--- src/rtl/noc_port_pkg.sv ---
// Shared constants and helpers for the tile-side network interface.
// Flit width tracks the mesh DATA_WIDTH so the port and router always agree.
package noc_port_pkg;

    localparam int DATA_WIDTH    = 64;
    localparam int FLIT_W        = DATA_WIDTH;
    localparam int DEF_INJ_DEPTH = 4;
    localparam int DEF_CREDITS   = 4;
    localparam int DEF_EJ_DEPTH  = 4;

    // Ceiling log2; returns 0 for values of 0 or 1.
    function automatic int clog2(input int value);
        int r;
        r = 0;
        while ((1 << r) < value) begin
            r = r + 1;
        end
        return r;
    endfunction

endpackage

--- src/rtl/noc_port_fifo.sv ---
// Synchronous FIFO used for both the injection and ejection buffers.
// A pop frees a slot in the same cycle, so a push into a full FIFO with a pop is accepted.
module noc_port_fifo
    import noc_port_pkg::*;
#(
    parameter int WIDTH = FLIT_W,
    parameter int DEPTH = DEF_INJ_DEPTH
) (
    input  logic             clk,
    input  logic             reset_in,
    input  logic             push_i,
    input  logic [WIDTH-1:0] push_data_i,
    input  logic             pop_i,
    output logic [WIDTH-1:0] head_o,
    output logic             full_o,
    output logic             empty_o
);

    localparam int AW = (DEPTH > 1) ? clog2(DEPTH) : 1;
    localparam int CW = clog2(DEPTH + 1);

    logic [WIDTH-1:0] mem_q [DEPTH];
    logic [AW-1:0]    rd_ptr_q, rd_ptr_d;
    logic [AW-1:0]    wr_ptr_q, wr_ptr_d;
    logic [CW-1:0]    count_q, count_d;
    logic             do_push;
    logic             do_pop;

    // Explicit wrap keeps non-power-of-two depths correct.
    function automatic logic [AW-1:0] next_ptr(input logic [AW-1:0] p);
        if (p == AW'(DEPTH - 1)) begin
            return '0;
        end
        return p + AW'(1);
    endfunction

    assign empty_o = (count_q == '0);
    assign full_o  = (count_q == CW'(DEPTH));
    assign head_o  = mem_q[rd_ptr_q];

    assign do_pop  = pop_i & ~empty_o;
    assign do_push = push_i & (~full_o | do_pop);

    always_comb begin
        rd_ptr_d = rd_ptr_q;
        wr_ptr_d = wr_ptr_q;
        count_d  = count_q;
        if (do_pop) begin
            rd_ptr_d = next_ptr(rd_ptr_q);
        end
        if (do_push) begin
            wr_ptr_d = next_ptr(wr_ptr_q);
        end
        case ({do_push, do_pop})
            2'b10:   count_d = count_q + CW'(1);
            2'b01:   count_d = count_q - CW'(1);
            default: count_d = count_q;
        endcase
    end

    always_ff @(posedge clk) begin
        if (reset_in) begin
            rd_ptr_q <= '0;
            wr_ptr_q <= '0;
            count_q  <= '0;
        end else begin
            rd_ptr_q <= rd_ptr_d;
            wr_ptr_q <= wr_ptr_d;
            count_q  <= count_d;
        end
    end

    always_ff @(posedge clk) begin
        if (do_push) begin
            mem_q[wr_ptr_q] <= push_data_i;
        end
    end

endmodule

--- src/rtl/noc_tile_port.sv ---
// Tile network interface: credit-based injection into the router P port and
// buffered ejection to the tile with one yummy returned per consumed flit.
module noc_tile_port
    import noc_port_pkg::*;
#(
    parameter int DATA_W    = FLIT_W,
    parameter int INJ_DEPTH = DEF_INJ_DEPTH,
    parameter int CREDITS   = DEF_CREDITS,
    parameter int EJ_DEPTH  = DEF_EJ_DEPTH
) (
    input  logic                           clk,
    input  logic                           reset_in,
    input  logic                           in_valid,
    output logic                           in_ready,
    input  logic [DATA_W-1:0]              in_data,
    output logic [DATA_W-1:0]              noc_data_out,
    output logic                           noc_valid_out,
    input  logic                           noc_yummy_in,
    input  logic [DATA_W-1:0]              noc_data_in,
    input  logic                           noc_valid_in,
    output logic                           noc_yummy_out,
    output logic                           out_valid,
    input  logic                           out_ready,
    output logic [DATA_W-1:0]              out_data,
    output logic [clog2(CREDITS+1)-1:0]    credit_cnt,
    output logic                           err
);

    localparam int                CNT_W       = clog2(CREDITS + 1);
    localparam logic [CNT_W-1:0]  CREDITS_MAX = CNT_W'(CREDITS);

    logic [DATA_W-1:0] inj_head;
    logic              inj_full, inj_empty, inj_push;
    logic              ej_full, ej_empty, ej_pop;
    logic              send;

    logic [CNT_W-1:0]  credit_q, credit_d;
    logic [DATA_W-1:0] data_out_q, data_out_d;
    logic              valid_out_q, valid_out_d;
    logic              yummy_q, yummy_d;
    logic              err_q, err_d;

    // Injection side
    assign in_ready = ~reset_in & ~inj_full;
    assign inj_push = in_valid & in_ready;

    // An incoming yummy counts toward this cycle's send decision.
    assign send = ~inj_empty & ((credit_q != '0) | noc_yummy_in);

    noc_port_fifo #(
        .WIDTH (DATA_W),
        .DEPTH (INJ_DEPTH)
    ) u_inj_fifo (
        .clk         (clk),
        .reset_in    (reset_in),
        .push_i      (inj_push),
        .push_data_i (in_data),
        .pop_i       (send),
        .head_o      (inj_head),
        .full_o      (inj_full),
        .empty_o     (inj_empty)
    );

    // Ejection side
    assign out_valid = ~ej_empty;
    assign ej_pop    = out_valid & out_ready;

    noc_port_fifo #(
        .WIDTH (DATA_W),
        .DEPTH (EJ_DEPTH)
    ) u_ej_fifo (
        .clk         (clk),
        .reset_in    (reset_in),
        .push_i      (noc_valid_in),
        .push_data_i (noc_data_in),
        .pop_i       (ej_pop),
        .head_o      (out_data),
        .full_o      (ej_full),
        .empty_o     (ej_empty)
    );

    always_comb begin
        credit_d    = credit_q;
        data_out_d  = data_out_q;
        valid_out_d = send;
        yummy_d     = ej_pop;
        err_d       = err_q;

        if (send) begin
            data_out_d = inj_head;
        end

        if (send && !noc_yummy_in) begin
            credit_d = credit_q - CNT_W'(1);
        end else if (!send && noc_yummy_in) begin
            if (credit_q == CREDITS_MAX) begin
                err_d = 1'b1;
            end else begin
                credit_d = credit_q + CNT_W'(1);
            end
        end

        // A flit arriving at a full buffer with nothing leaving is lost.
        if (noc_valid_in && ej_full && !ej_pop) begin
            err_d = 1'b1;
        end
    end

    always_ff @(posedge clk) begin
        if (reset_in) begin
            credit_q    <= CREDITS_MAX;
            data_out_q  <= '0;
            valid_out_q <= 1'b0;
            yummy_q     <= 1'b0;
            err_q       <= 1'b0;
        end else begin
            credit_q    <= credit_d;
            data_out_q  <= data_out_d;
            valid_out_q <= valid_out_d;
            yummy_q     <= yummy_d;
            err_q       <= err_d;
        end
    end

    assign credit_cnt    = credit_q;
    assign noc_data_out  = data_out_q;
    assign noc_valid_out = valid_out_q;
    assign noc_yummy_out = yummy_q;
    assign err           = err_q;

endmodule

--- config.mk ---
export PLATFORM = ihp-sg13g2
export DESIGN_NAME = noc_tile_port
export DESIGN_NICKNAME = d
export VERILOG_FILES = /design/src/rtl/noc_port_pkg.sv /design/src/rtl/noc_port_fifo.sv /design/src/rtl/noc_tile_port.sv
export SDC_FILE = /design/constraint.sdc
export NUM_CORES = 1
export LEC_CHECK = 0
export BUFFER_PORTS_ARGS = -buffer_cell sg13g2_buf_2
export CORE_UTILIZATION = 31
export DETAILED_ROUTE_END_ITERATION = 6
export SETUP_SLACK_MARGIN = 0.5
export SLEW_MARGIN = 20
export SYNTH_ARGS = -nofsm -noshare
export SYNTH_HDL_FRONTEND = slang
export SYNTH_SLANG_ARGS = --single-unit
--- constraint.sdc ---
create_clock -name clk -period 1.6 [get_ports clk]
set_input_delay 0.32 -clock clk [delete_from_list [all_inputs] [get_ports clk]]
set_output_delay 0.32 -clock clk [all_outputs]
set_load 0.03 [all_outputs]
==> run metrics, run 1 <==
die area=roughly 190000 µm²; vias in the first global route=approximately 17000; Data arrival, critical path=1.25 ns; slowest CP cell=mux4_1; ANT nets after route=0; initial antenna violation count=1; Sequential Area=between 20000 and 30000 µm²; NetSw=8.487 mW; RSZ-0062 raised after global routing=true; vias per cell=~5.4; layout net count=just under 3000; clk slew on worst S/H paths=~0.030 ns; VDD IR max=approximately 15 mV; Highest Clock Rate=about 640 MHz; worst slew pin tran=0.3051 ns; Metal2 wire length=45.53 mm; pins over their fanout limit=1; GR Util All Layers=a little over 6%; Metal4 WL=223 µm; largest net degree at the start of global routing=17; routed vias=15030; synthesis-stage register bit count=~600; DRT Wirelength=a little under 90 mm; Starting Density=between 30% and 40%; Max-Cap Viols=0; Fill cells=approximately 9000; total iterations of the first detailed-routing run=4; Yosys cell types=36; CTS sink count=~600; clock latency on the worst-skew pair=approximately 0.34 ns; sw frac=between 10% and 20%; first-pass GRT wire length=approximately 130 mm; core area=approximately 160000 µm²; Synth area leader=dfrbpq_1; CP Max Fanout=7; CTS tree=done; top-count cell post-synth=dfrbpq_1; final setup violation count=0; Clock Skew=~0.01 ns; type of origin of the critical path=flop; Top Metal Used=Metal5; IO Port Bufs=~270; Inserted Diodes=0; Comb pwr share=between 10% and 20%; top cells by area, synth=dfrbpq_1 60%, mux2_1 19%, mux4_1 10%, buf_8 2.5%, nand2_1 2.0%; fin. max-slew vios=0; Syn Std Cell Area=~50000 µm²; worst-path cell chain=buf_8, buf_16, mux4_1, buf_8; Die Y=around 430 µm; DP Area=55660 µm²; cts bufs inserted=92; initial DRC count=481; post-route cell area=61750 µm²; sequential power share=between 50% and 60%; Buf+Inv Stages, Crit Path=3; Syn Inst Count=roughly 1700; crit-path max cell delay=between 0.3 and 0.4 ns; Metal3 wire length=about 43 mm; htree depth=4; area share of the largest cell type after synthesis=60.19%; Crit path required time=roughly 1.3 ns; P_int=38.32 mW; Worst setup EP type=primary output; outcome=finished, violations left; area grow syn2layout=26.86%; width of the die=431.2 µm; HP Start=in_data[41]; Mapped Avg Cell Area=between 20 and 30 µm²; CTS max path bufs=3; Root Driver=buf_16; layout cell share with drive strength beyond 1=around a fifth; DPL Wire Length=roughly 67 mm; clock share of power=about 29%; time the worst path needs with I/O delays and setup=around 1.6 ns; Rows=approximately 100; worst reg2reg path startpoint=u_ej_fifo.count_q[2]; Finished Layout Cells=~2800; TAP cells=0; ys flop type=dfrbpq_1; detailed-route DRC error count=0; Lkg Pwr=6359 nW; routability-driven placement congestion ratio=0.5116; Multi-input gate area=16980 µm²; Setup CP Type=reg -> out; DR WL/cell=~32 µm; sequential fraction of the synthesis area=60.19%; Power Density=758.2 nW/µm²; max_slew headroom=just under 90%; Ports=270; Fin. Hold Viols=0; placed cell count=around 2600; hold crit path type=in -> reg; synth cell count leaders=598 x dfrbpq_1, 513 x mux2_1, 134 x nand2_1; Worst path most repeated cell=buf_8; cts hold-fix bufs=0; delay-heaviest family, CP=buffers and inverters; power after layout=about 47 mW; synth warn=1; crit share post-route=98.37%; failing checks=fanout limit; GRT overflow=0
## sequential cells by signal (all words and copies together) (netlist names), named ones only
signal,flops
u_ej_fifo.rd_ptr_q,2
u_ej_fifo.count_q,3
noc_data_out,64
err,1
noc_yummy_out,1
u_inj_fifo.mem_q,256
u_inj_fifo.wr_ptr_q,2
noc_valid_out,1
credit_cnt,3
u_ej_fifo.wr_ptr_q,2
u_ej_fifo.mem_q,256
u_inj_fifo.count_q,3
u_inj_fifo.rd_ptr_q,2
## area by class of cell
cell class,count,area share [%]
Clock inverter,1,0.01175
Clock buffer,97,7.126
Timing Repair Buffer,514,10.81
Sequential cell,598,47.47
Multi-Input combinational cell,946,27.50
Inverter,5,0.04995
Tie cell,598,7.029
## power groups by stage
stage	Combinational, mW	Sequential [mW]	Clock, mW
6_report	6.55	26.9	13.4
5_1_grt	7.08	27.2	14.2
4_1_cts	6.46	26.9	13.6
3_5_place_dp	6.07	27.0	0
3_3_place_gp	6.02	27.0	0
2_1_floorplan	4.66	26.7	0
## logic make-up after synthesis
family / after synthesis / synth area share [%]
AND/OR/NAND/NOR: 206 / 3.523
AO/OA/AOI/OAI: 91 / 1.730
buffers and inverters: 138 / 5.159
other: 1 / 0.01491
multiplexers: 641 / 29.14
XOR/XNOR: 8 / 0.2386
flip-flops: 598 / 60.19
## repair_timing
item                                    in CTS  in global routing
gates resized for setup                    137                 57
endpoints found under the setup margin     635                632
pin swaps                                   14                 12
setup buffers                               22                 14
## path summary, 6_finish.rpt
check                             to  slack [ns]  cells past startpoint
min          u_inj_fifo.mem_q[2][41]        0.20                      2
max reg2reg   u_ej_fifo.mem_q[0][56]        0.24                      9
min reg2reg         noc_data_out[29]        0.29                      2
max                      out_data[0]        0.03                      4
## cell usage in the layout, fill, tap and decap left out, types with 4 or more instances in the layout
master / count
nor4_1: 4
dfrbpq_2: 10
buf_1: 84
nand2b_1: 7
buf_16: 114
buf_2: 259
nand3_1: 7
or2_1: 5
o21ai_1: 8
a21oi_2: 7
mux2_1: 513
tiehi: 598
nand2_1: 111
nand2_2: 23
buf_4: 76
xnor2_1: 5
or3_1: 6
nand3b_1: 9
nor2_1: 16
a21oi_1: 73
buf_8: 78
mux4_1: 128
dfrbpq_1: 588
## metrics by stage
stage	setup WS (ns)	hold WS (ns)	utilization (%)	setup TNS [ns]
floorplan	0.3222	0.2985	-	0
global placement	0.07287	0.2824	35.79	0
detailed placement	-0.1081	0.2860	35.80	-0.7963
CTS	-0.06068	0.07383	39.30	-0.9414
global route	-0.1361	0.09437	39.71	-5.910
finish	0.02608	0.1961	39.71	0
## metal layers
metal	global-route usage, %	up-vias
Metal1	-	8304
Metal2	13.74	6676
Metal3	11.05	45
Metal4	0.02239	2
Metal5	0	-
(Power assumes the default switching activity.)
==> run 2: changes to the inputs <==
--- a/config.mk
+++ b/config.mk
@@ -6,8 +6,10 @@
 export NUM_CORES = 1
 export LEC_CHECK = 0
 export BUFFER_PORTS_ARGS = -buffer_cell sg13g2_buf_2
-export CORE_UTILIZATION = 31
+export CORE_ASPECT_RATIO = 0.75
+export CORE_UTILIZATION = 45
 export DETAILED_ROUTE_END_ITERATION = 6
+export PLACE_DENSITY = 0.65
 export SETUP_SLACK_MARGIN = 0.5
 export SLEW_MARGIN = 20
 export SYNTH_ARGS = -nofsm -noshare
==> run metrics, run 2 (synthesized netlist as in run 1, its figures left out) <==
outcome=finished, violations left; failing checks=fanout limit; clock share of power=27.9% (-0.7 points); htree depth=4 (unchanged); final setup violation count=0 (unchanged); post-route cell area=68030 µm² (+10%); Data arrival, critical path=1.13 ns (-0.12 ns); initial antenna violation count=0 (-1); GR Util All Layers=8.715% (+2.6 points); CTS sink count=598 (unchanged); Metal3 wire length=39.27 mm (-8.9%); Setup CP Type=reg -> out; R2R cell count=13 (+4); crit-path max cell delay=0.29 ns (-0.02 ns); sw frac=18.37% (+0.24 points); Metal2 wire length=53.76 mm (+18%); Worst setup EP type=primary output; final worst slack=0.1460 ns (+0.1199 ns); NetSw=8.780 mW (+3.5%); DP Area=55240 µm² (-0.76%); hold crit path type=in -> reg; core area=106100 µm² (-32%); CTS tree=done; largest net degree at the start of global routing=17 (unchanged); CP Max Fanout=7 (unchanged); vias per cell=5.546 (+1.8%); P_int=39.00 mW (+1.8%); clk slew on worst S/H paths=0.03 ns (about the same); commonest non-fill, non-tap cell in the layout=tiehi; DRT Wirelength=93.77 mm (+5.5%); cts bufs inserted=92 (unchanged); most frequent cells in the layout=598 x tiehi, 584 x dfrbpq_1, 513 x mux2_1, 232 x buf_16, 231 x buf_2; Worst path most repeated cell=buf_16; Place WS=0.006856 ns (+0.1149 ns); detailed-route DRC error count=0 (unchanged); max_slew headroom=89.42% (+1.6 points); delay-heaviest family, CP=buffers and inverters; cts hold-fix bufs=0 (unchanged); DPL Wire Length=67.23 mm (about the same); Ports=270 (unchanged); DR WL/cell=32.45 µm (+0.72%); crit share post-route=90.87% (-7.5 points); time the worst path needs with I/O delays and setup=1.454 ns (-0.1199 ns); fin. max-slew vios=0 (unchanged); Die Y=319.8 µm (-26%); IO Port Bufs=269 (unchanged); Buf+Inv Stages, Crit Path=3 (unchanged); Hold EP=u_ej_fifo.mem_q[3][36]; worst slew pin tran=0.2653 ns (-0.03976 ns); Metal4 WL=737 µm (+230%); layout net count=3020 (+4.5%); pins over their fanout limit=1 (unchanged); Fill cells=4560 (-50%); WHS Path Cells=2 (unchanged); CTS max path bufs=3 (unchanged); TAP cells=0 (unchanged); routability-driven placement congestion ratio=0.4738 (-7.4%); type of origin of the critical path=flop; layout cell share with drive strength beyond 1=27.79% (+6.8 points); Rows=74 (-29%); Power Density=702.4 nW/µm² (-7.3%); total iterations of the first detailed-routing run=4 (unchanged); sequential power share=56.4% (-1.0 points); routed vias=16030 (+6.7%); worst r2r dst=err; Crit path required time=1.28 ns (about the same); Starting Density=45.89% (+15 points); Inserted Diodes=0 (unchanged); HP Start=noc_data_in[36]; Comb pwr share=15.8% (+1.8 points); worst reg2reg path startpoint=u_ej_fifo.count_q[1]; power after layout=47.79 mW (+2.1%); ANT nets after route=0 (unchanged); die area=132600 µm² (-29%); VDD IR max=11.18 mV (-23%); worst-path cell chain=buf_16, buf_16, mux4_1, buf_8; vias in the first global route=17640 (+3.0%); Clock Skew=0.006380 ns (-0.003699 ns); clock latency on the worst-skew pair=0.33 ns (about the same); width of the die=414.8 µm (-3.8%); Lkg Pwr=3095 nW (-51%); Max-Cap Viols=0 (unchanged); setup_tns=0 ns (unchanged); initial DRC count=638 (+33%); GRT overflow=0 (unchanged); Fin. Hold Viols=0 (unchanged); Root Driver=buf_16; area grow syn2layout=39.77%; Highest Clock Rate=687.8 MHz (+8.2%); RSZ-0062 raised after global routing=true; r2r setup slk=0.30 ns (+0.06 ns); slowest CP cell=mux4_1; first-pass GRT wire length=135.7 mm (+3.0%)
-- run 2: cell count changes in the layout (fill, tap and decap cells not counted), sizes merged --
cell	before	now
buf	611	742
-- run 2: layer usage --
layer	up-vias	GRT usage [%]	part of all wire, %
Metal1	8578	-	-
Metal2	7351	21.55	57
Metal3	100	13.99	42
Metal4	0	0	0.79
Metal5	-	0	0
-- run 2: worst max-delay path by stage --
stage | start | end | cells past startpoint
floorplan | out_ready | u_ej_fifo.mem_q[0][0] | 8
global placement | out_ready | u_ej_fifo.mem_q[2][41] | 8
detailed placement | out_ready | u_ej_fifo.mem_q[2][46] | 8
CTS | flop | out_data[19] | 4
global route | flop | out_data[8] | 4
finish | flop | out_data[8] | 4
-- run 2: final cells by class --
cell class                 instances  area, µm²  area share (%)
multi-input combinational        946      17500           25.72
clock buffer                      97       4400           6.468
clock inverter                     1      7.258         0.01067
timing repair buffer             645      12430           18.27
inverter                           5      30.84         0.04534
sequential                       598      29320           43.10
tie                              598       4340           6.380
-- run 2: timing repair --
| action | 4_1_cts | 5_1_grt |
|---|---|---|
| setup buffers | 92 | 81 |
| resized for setup | 348 | 398 |
| pin swaps | 13 | 66 |
| setup endpoints to repair | 649 | 653 |
-- run 2: power groups by stage --
stage,sequential (mW),clock [mW],combinational [mW]
2_1_floorplan,26.7,0,4.66
3_3_place_gp,27.0,0,5.93
3_5_place_dp,27.1,0,6.02
4_1_cts,26.9,13.4,6.67
5_1_grt,27.3,14.0,8.05
6_report,26.9,13.3,7.53
-- run 2: stage by stage --
step	hold slack [ns]	util (%)	std cells
2_1_floorplan	0.2985	-	2280
3_3_place_gp	0.2848	52.08	2619
3_5_place_dp	0.2874	52.08	2619
4_1_cts	0.1259	59.86	2809
5_1_grt	0.1237	64.14	2890
6_report	0.2055	64.14	2890
==> run 3: changes to the inputs <==
--- a/config.mk
+++ b/config.mk
@@ -5,6 +5,7 @@
 export SDC_FILE = /design/constraint.sdc
 export NUM_CORES = 1
 export LEC_CHECK = 0
+export ABC_AREA = 1
 export BUFFER_PORTS_ARGS = -buffer_cell sg13g2_buf_2
 export CORE_ASPECT_RATIO = 0.75
 export CORE_UTILIZATION = 45
==> run metrics, run 3 <==
final core utilization=63.24% (-0.89 points); initial DRC count=978 (+53%); core area=111000 µm² (+4.7%); Die Y=325.3 µm (+1.7%); IO Port Bufs=269 (unchanged); detailed-route DRC error count=0 (unchanged); routed vias=22390 (+40%); largest family of logic cells by synthesized area=compound AO/OA/AOI/OAI gates; sw frac=24.47% (+6.1 points); sequential fraction of the synthesis area=57.95% (-2.2 points); Rows=76 (+2.7%); width of the die=422.1 µm (+1.8%); vias in the first global route=22540 (+28%); top-count cell post-synth=dfrbpq_1; Finished Layout Cells=4090 (+42%); Crit path required time=1.28 ns (about the same); most frequent cells in the layout=598 x tiehi, 589 x dfrbpq_1, 516 x o21ai_1, 431 x nand2_1, 314 x buf_2; Simple-Gate Fraction of Synth Area=12.30% (+8.8 points); TAP cells=0 (unchanged); NetSw=13.55 mW (+54%); worst r2r dst=u_ej_fifo.mem_q[1][21]; synthesis-stage register bit count=598 (unchanged); CTS max path bufs=3 (unchanged); Syn Inst Count=2866 (+70%); Lkg Pwr=3181 nW (+2.8%); time the worst path needs with I/O delays and setup=1.549 ns (+0.09488 ns); post-route cell area=70200 µm² (+3.2%); fin. max-slew vios=0 (unchanged); Root Driver=buf_16; DP Area=57420 µm² (+4.0%); pins over their fanout limit=1 (unchanged); Metal3 wire length=45.21 mm (+15%); synth warn=1 (unchanged); cts bufs inserted=92 (unchanged); Yosys cell types=27 (-25%); failing checks=fanout limit; Max-Cap Viols=0 (unchanged); crit share post-route=96.80% (+5.9 points); type of origin of the critical path=flop; outcome=finished, violations left; first-pass GRT wire length=155.6 mm (+15%); area grow syn2layout=38.85%; max_slew headroom=90.36% (+0.94 points); routability-driven placement congestion ratio=0.4756 (+0.38%); CP Max Fanout=8 (+1); htree depth=4 (unchanged); xor and xnor area share after synthesis=0.08613% (-0.15 points); hold crit path type=in -> reg; P_int=41.82 mW (+7.2%); Power Density=788.7 nW/µm² (+12%); compound-gate portion of the synthesized area=17.96% (+16 points); RSZ-0062 raised after global routing=true; Ports=270 (unchanged); die area=137300 µm² (+3.5%); layout net count=4220 (+40%); vias per cell=5.474 (-1.3%); CTS tree=done; DR WL/cell=25.67 µm (-21%); worst slew pin tran=0.2417 ns (-0.02363 ns); Fin. Hold Viols=0 (unchanged); synth cell count leaders=598 x dfrbpq_1, 534 x nand2_1, 516 x o21ai_1; DRT Wirelength=105.0 mm (+12%); Data arrival, critical path=1.23 ns (+0.10 ns); Metal2 wire length=57.60 mm (+7.1%); largest net degree at the start of global routing=17 (unchanged); r2r setup slk=0.37 ns (+0.07 ns); VDD IR max=32.90 mV (+190%); Starting Density=45.55% (-0.34 points); DPL Wire Length=75.30 mm (+12%); initial antenna violation count=0 (unchanged); Syn Std Cell Area=50560 µm² (+3.9%); placed cell count=3896 (+49%); Worst setup EP type=primary output; Metal4 WL=2.169 mm (+190%); Clock Skew=0.01052 ns (+0.004140 ns); mux cell area share after synthesis=2.297% (-27 points); layout cell share with drive strength beyond 1=24.50% (-3.3 points); Mapped Avg Cell Area=17.64 µm² (-39%); ys flop type=dfrbpq_1; commonest non-fill, non-tap cell in the layout=tiehi; R2R cell count=13 (unchanged); cts hold-fix bufs=0 (unchanged); CTS sink count=598 (unchanged); clock share of power=24.1% (-3.8 points); area share of the largest cell type after synthesis=57.95% (-2.2 points); total iterations of the first detailed-routing run=5 (+1); HP Start=noc_data_in[25]; Highest Clock Rate=645.6 MHz (-6.1%); sequential power share=52.0% (-4.4 points); Inserted Diodes=0 (unchanged); GR Util All Layers=9.416% (+0.70 points); final setup violation count=0 (unchanged); Top Metal Used=Metal4; Setup CP Type=reg -> out; top cells by area, synth=dfrbpq_1 58%, o21ai_1 9.3%, nand2_1 7.7%, a21oi_1 5.9%, a22oi_1 2.7%; Synth area leader=dfrbpq_1; worst reg2reg path startpoint=u_ej_fifo.count_q[2]; clock latency on the worst-skew pair=0.34 ns (about the same); clk slew on worst S/H paths=0.03 ns (about the same); Comb pwr share=23.9% (+8.1 points); ANT nets after route=0 (unchanged); capture point of the critical path=out_data[11]; GRT overflow=0 (unchanged)
==> run 3: cell count changes after synthesis, sizes merged, moves of 206 or more <==
cell / previous run / this run
o21ai: 8 / 516
nand2: 134 / 613
mux2: 513 / 64
a21oi: 80 / 331
inv: 5 / 211
==> run 3: timing repair <==
action                                  4_1_cts  5_1_grt
setup buffers                                45       51
resized for setup                           460      415
endpoints found under the setup margin      635      647
pin swaps                                    60       72
==> run 3: cell families (layout without fill, tap and decap cells) <==
group,count (synthesis),after routing
AND/OR/NAND/NOR,791,791
multiplexers,64,64
buffers and inverters,434,1061
XOR/XNOR,3,3
flip-flops,598,598
AO/OA/AOI/OAI,975,975
other,1,598
==> run 3: through the flow <==
step	hold WS (ns)	total power [mW]	worst slack [ns]	setup TNS [ns]
3_3_place_gp	0.2742	39.53	0.03359	0
6_report	0.2168	55.37	0.05114	0
5_1_grt	0.1377	57.76	-0.08845	-2.261
2_1_floorplan	0.2644	36.23	0.3754	0
3_5_place_dp	0.2786	39.79	-0.01668	-0.03388
4_1_cts	0.1385	54.25	-0.01664	-0.07964
==> run 3: worst min path at each step <==
stage | end | depth (start not counted) | slack (ns)
floorplan | u_inj_fifo.rd_ptr_q[1] | 2 | 0.26
global placement | u_inj_fifo.mem_q[3][2] | 2 | 0.27
detailed placement | u_inj_fifo.mem_q[3][58] | 2 | 0.28
CTS | u_ej_fifo.mem_q[3][25] | 3 | 0.14
global route | u_ej_fifo.mem_q[3][25] | 3 | 0.14
finish | u_ej_fifo.mem_q[3][25] | 3 | 0.22
==> run 3: routing by layer <==
metal / global-route usage, % / up-vias
Metal1: - / 11920
Metal2: 22.80 / 10150
Metal3: 15.47 / 319
Metal4: 0 / 0
Metal5: 0 / -
==> run 3: layout make-up <==
class | instances | area [µm²]
Sequential cell | 598 | 29310
Timing Repair Buffer | 752 | 13560
Clock inverter | 1 | 7.258
Tie cell | 598 | 4340
Inverter | 211 | 1194
Clock buffer | 97 | 4400
Fill cell | 5310 | 40800
Multi-Input combinational cell | 1833 | 17390
==> run 3: power groups by stage <==
stage / sequential [mW] / combinational (mW) / clock (mW)
6_report: 28.8 / 13.2 / 13.3
5_1_grt: 29.2 / 14.5 / 14.0
4_1_cts: 28.7 / 12.1 / 13.4
3_5_place_dp: 28.8 / 11.0 / 0
3_3_place_gp: 28.7 / 10.8 / 0
2_1_floorplan: 28.7 / 7.51 / 0
==> run 3: worst max-delay path, stage by stage, from the launching register on <==
cell and delay, ns:
dfrbpq_2 0.21, buf_8 0.10, buf_16 0.08, buf_16 0.08
buf_16 0.07, a21oi_2 0.05, a22oi_1 0.14, buf_2 0.16
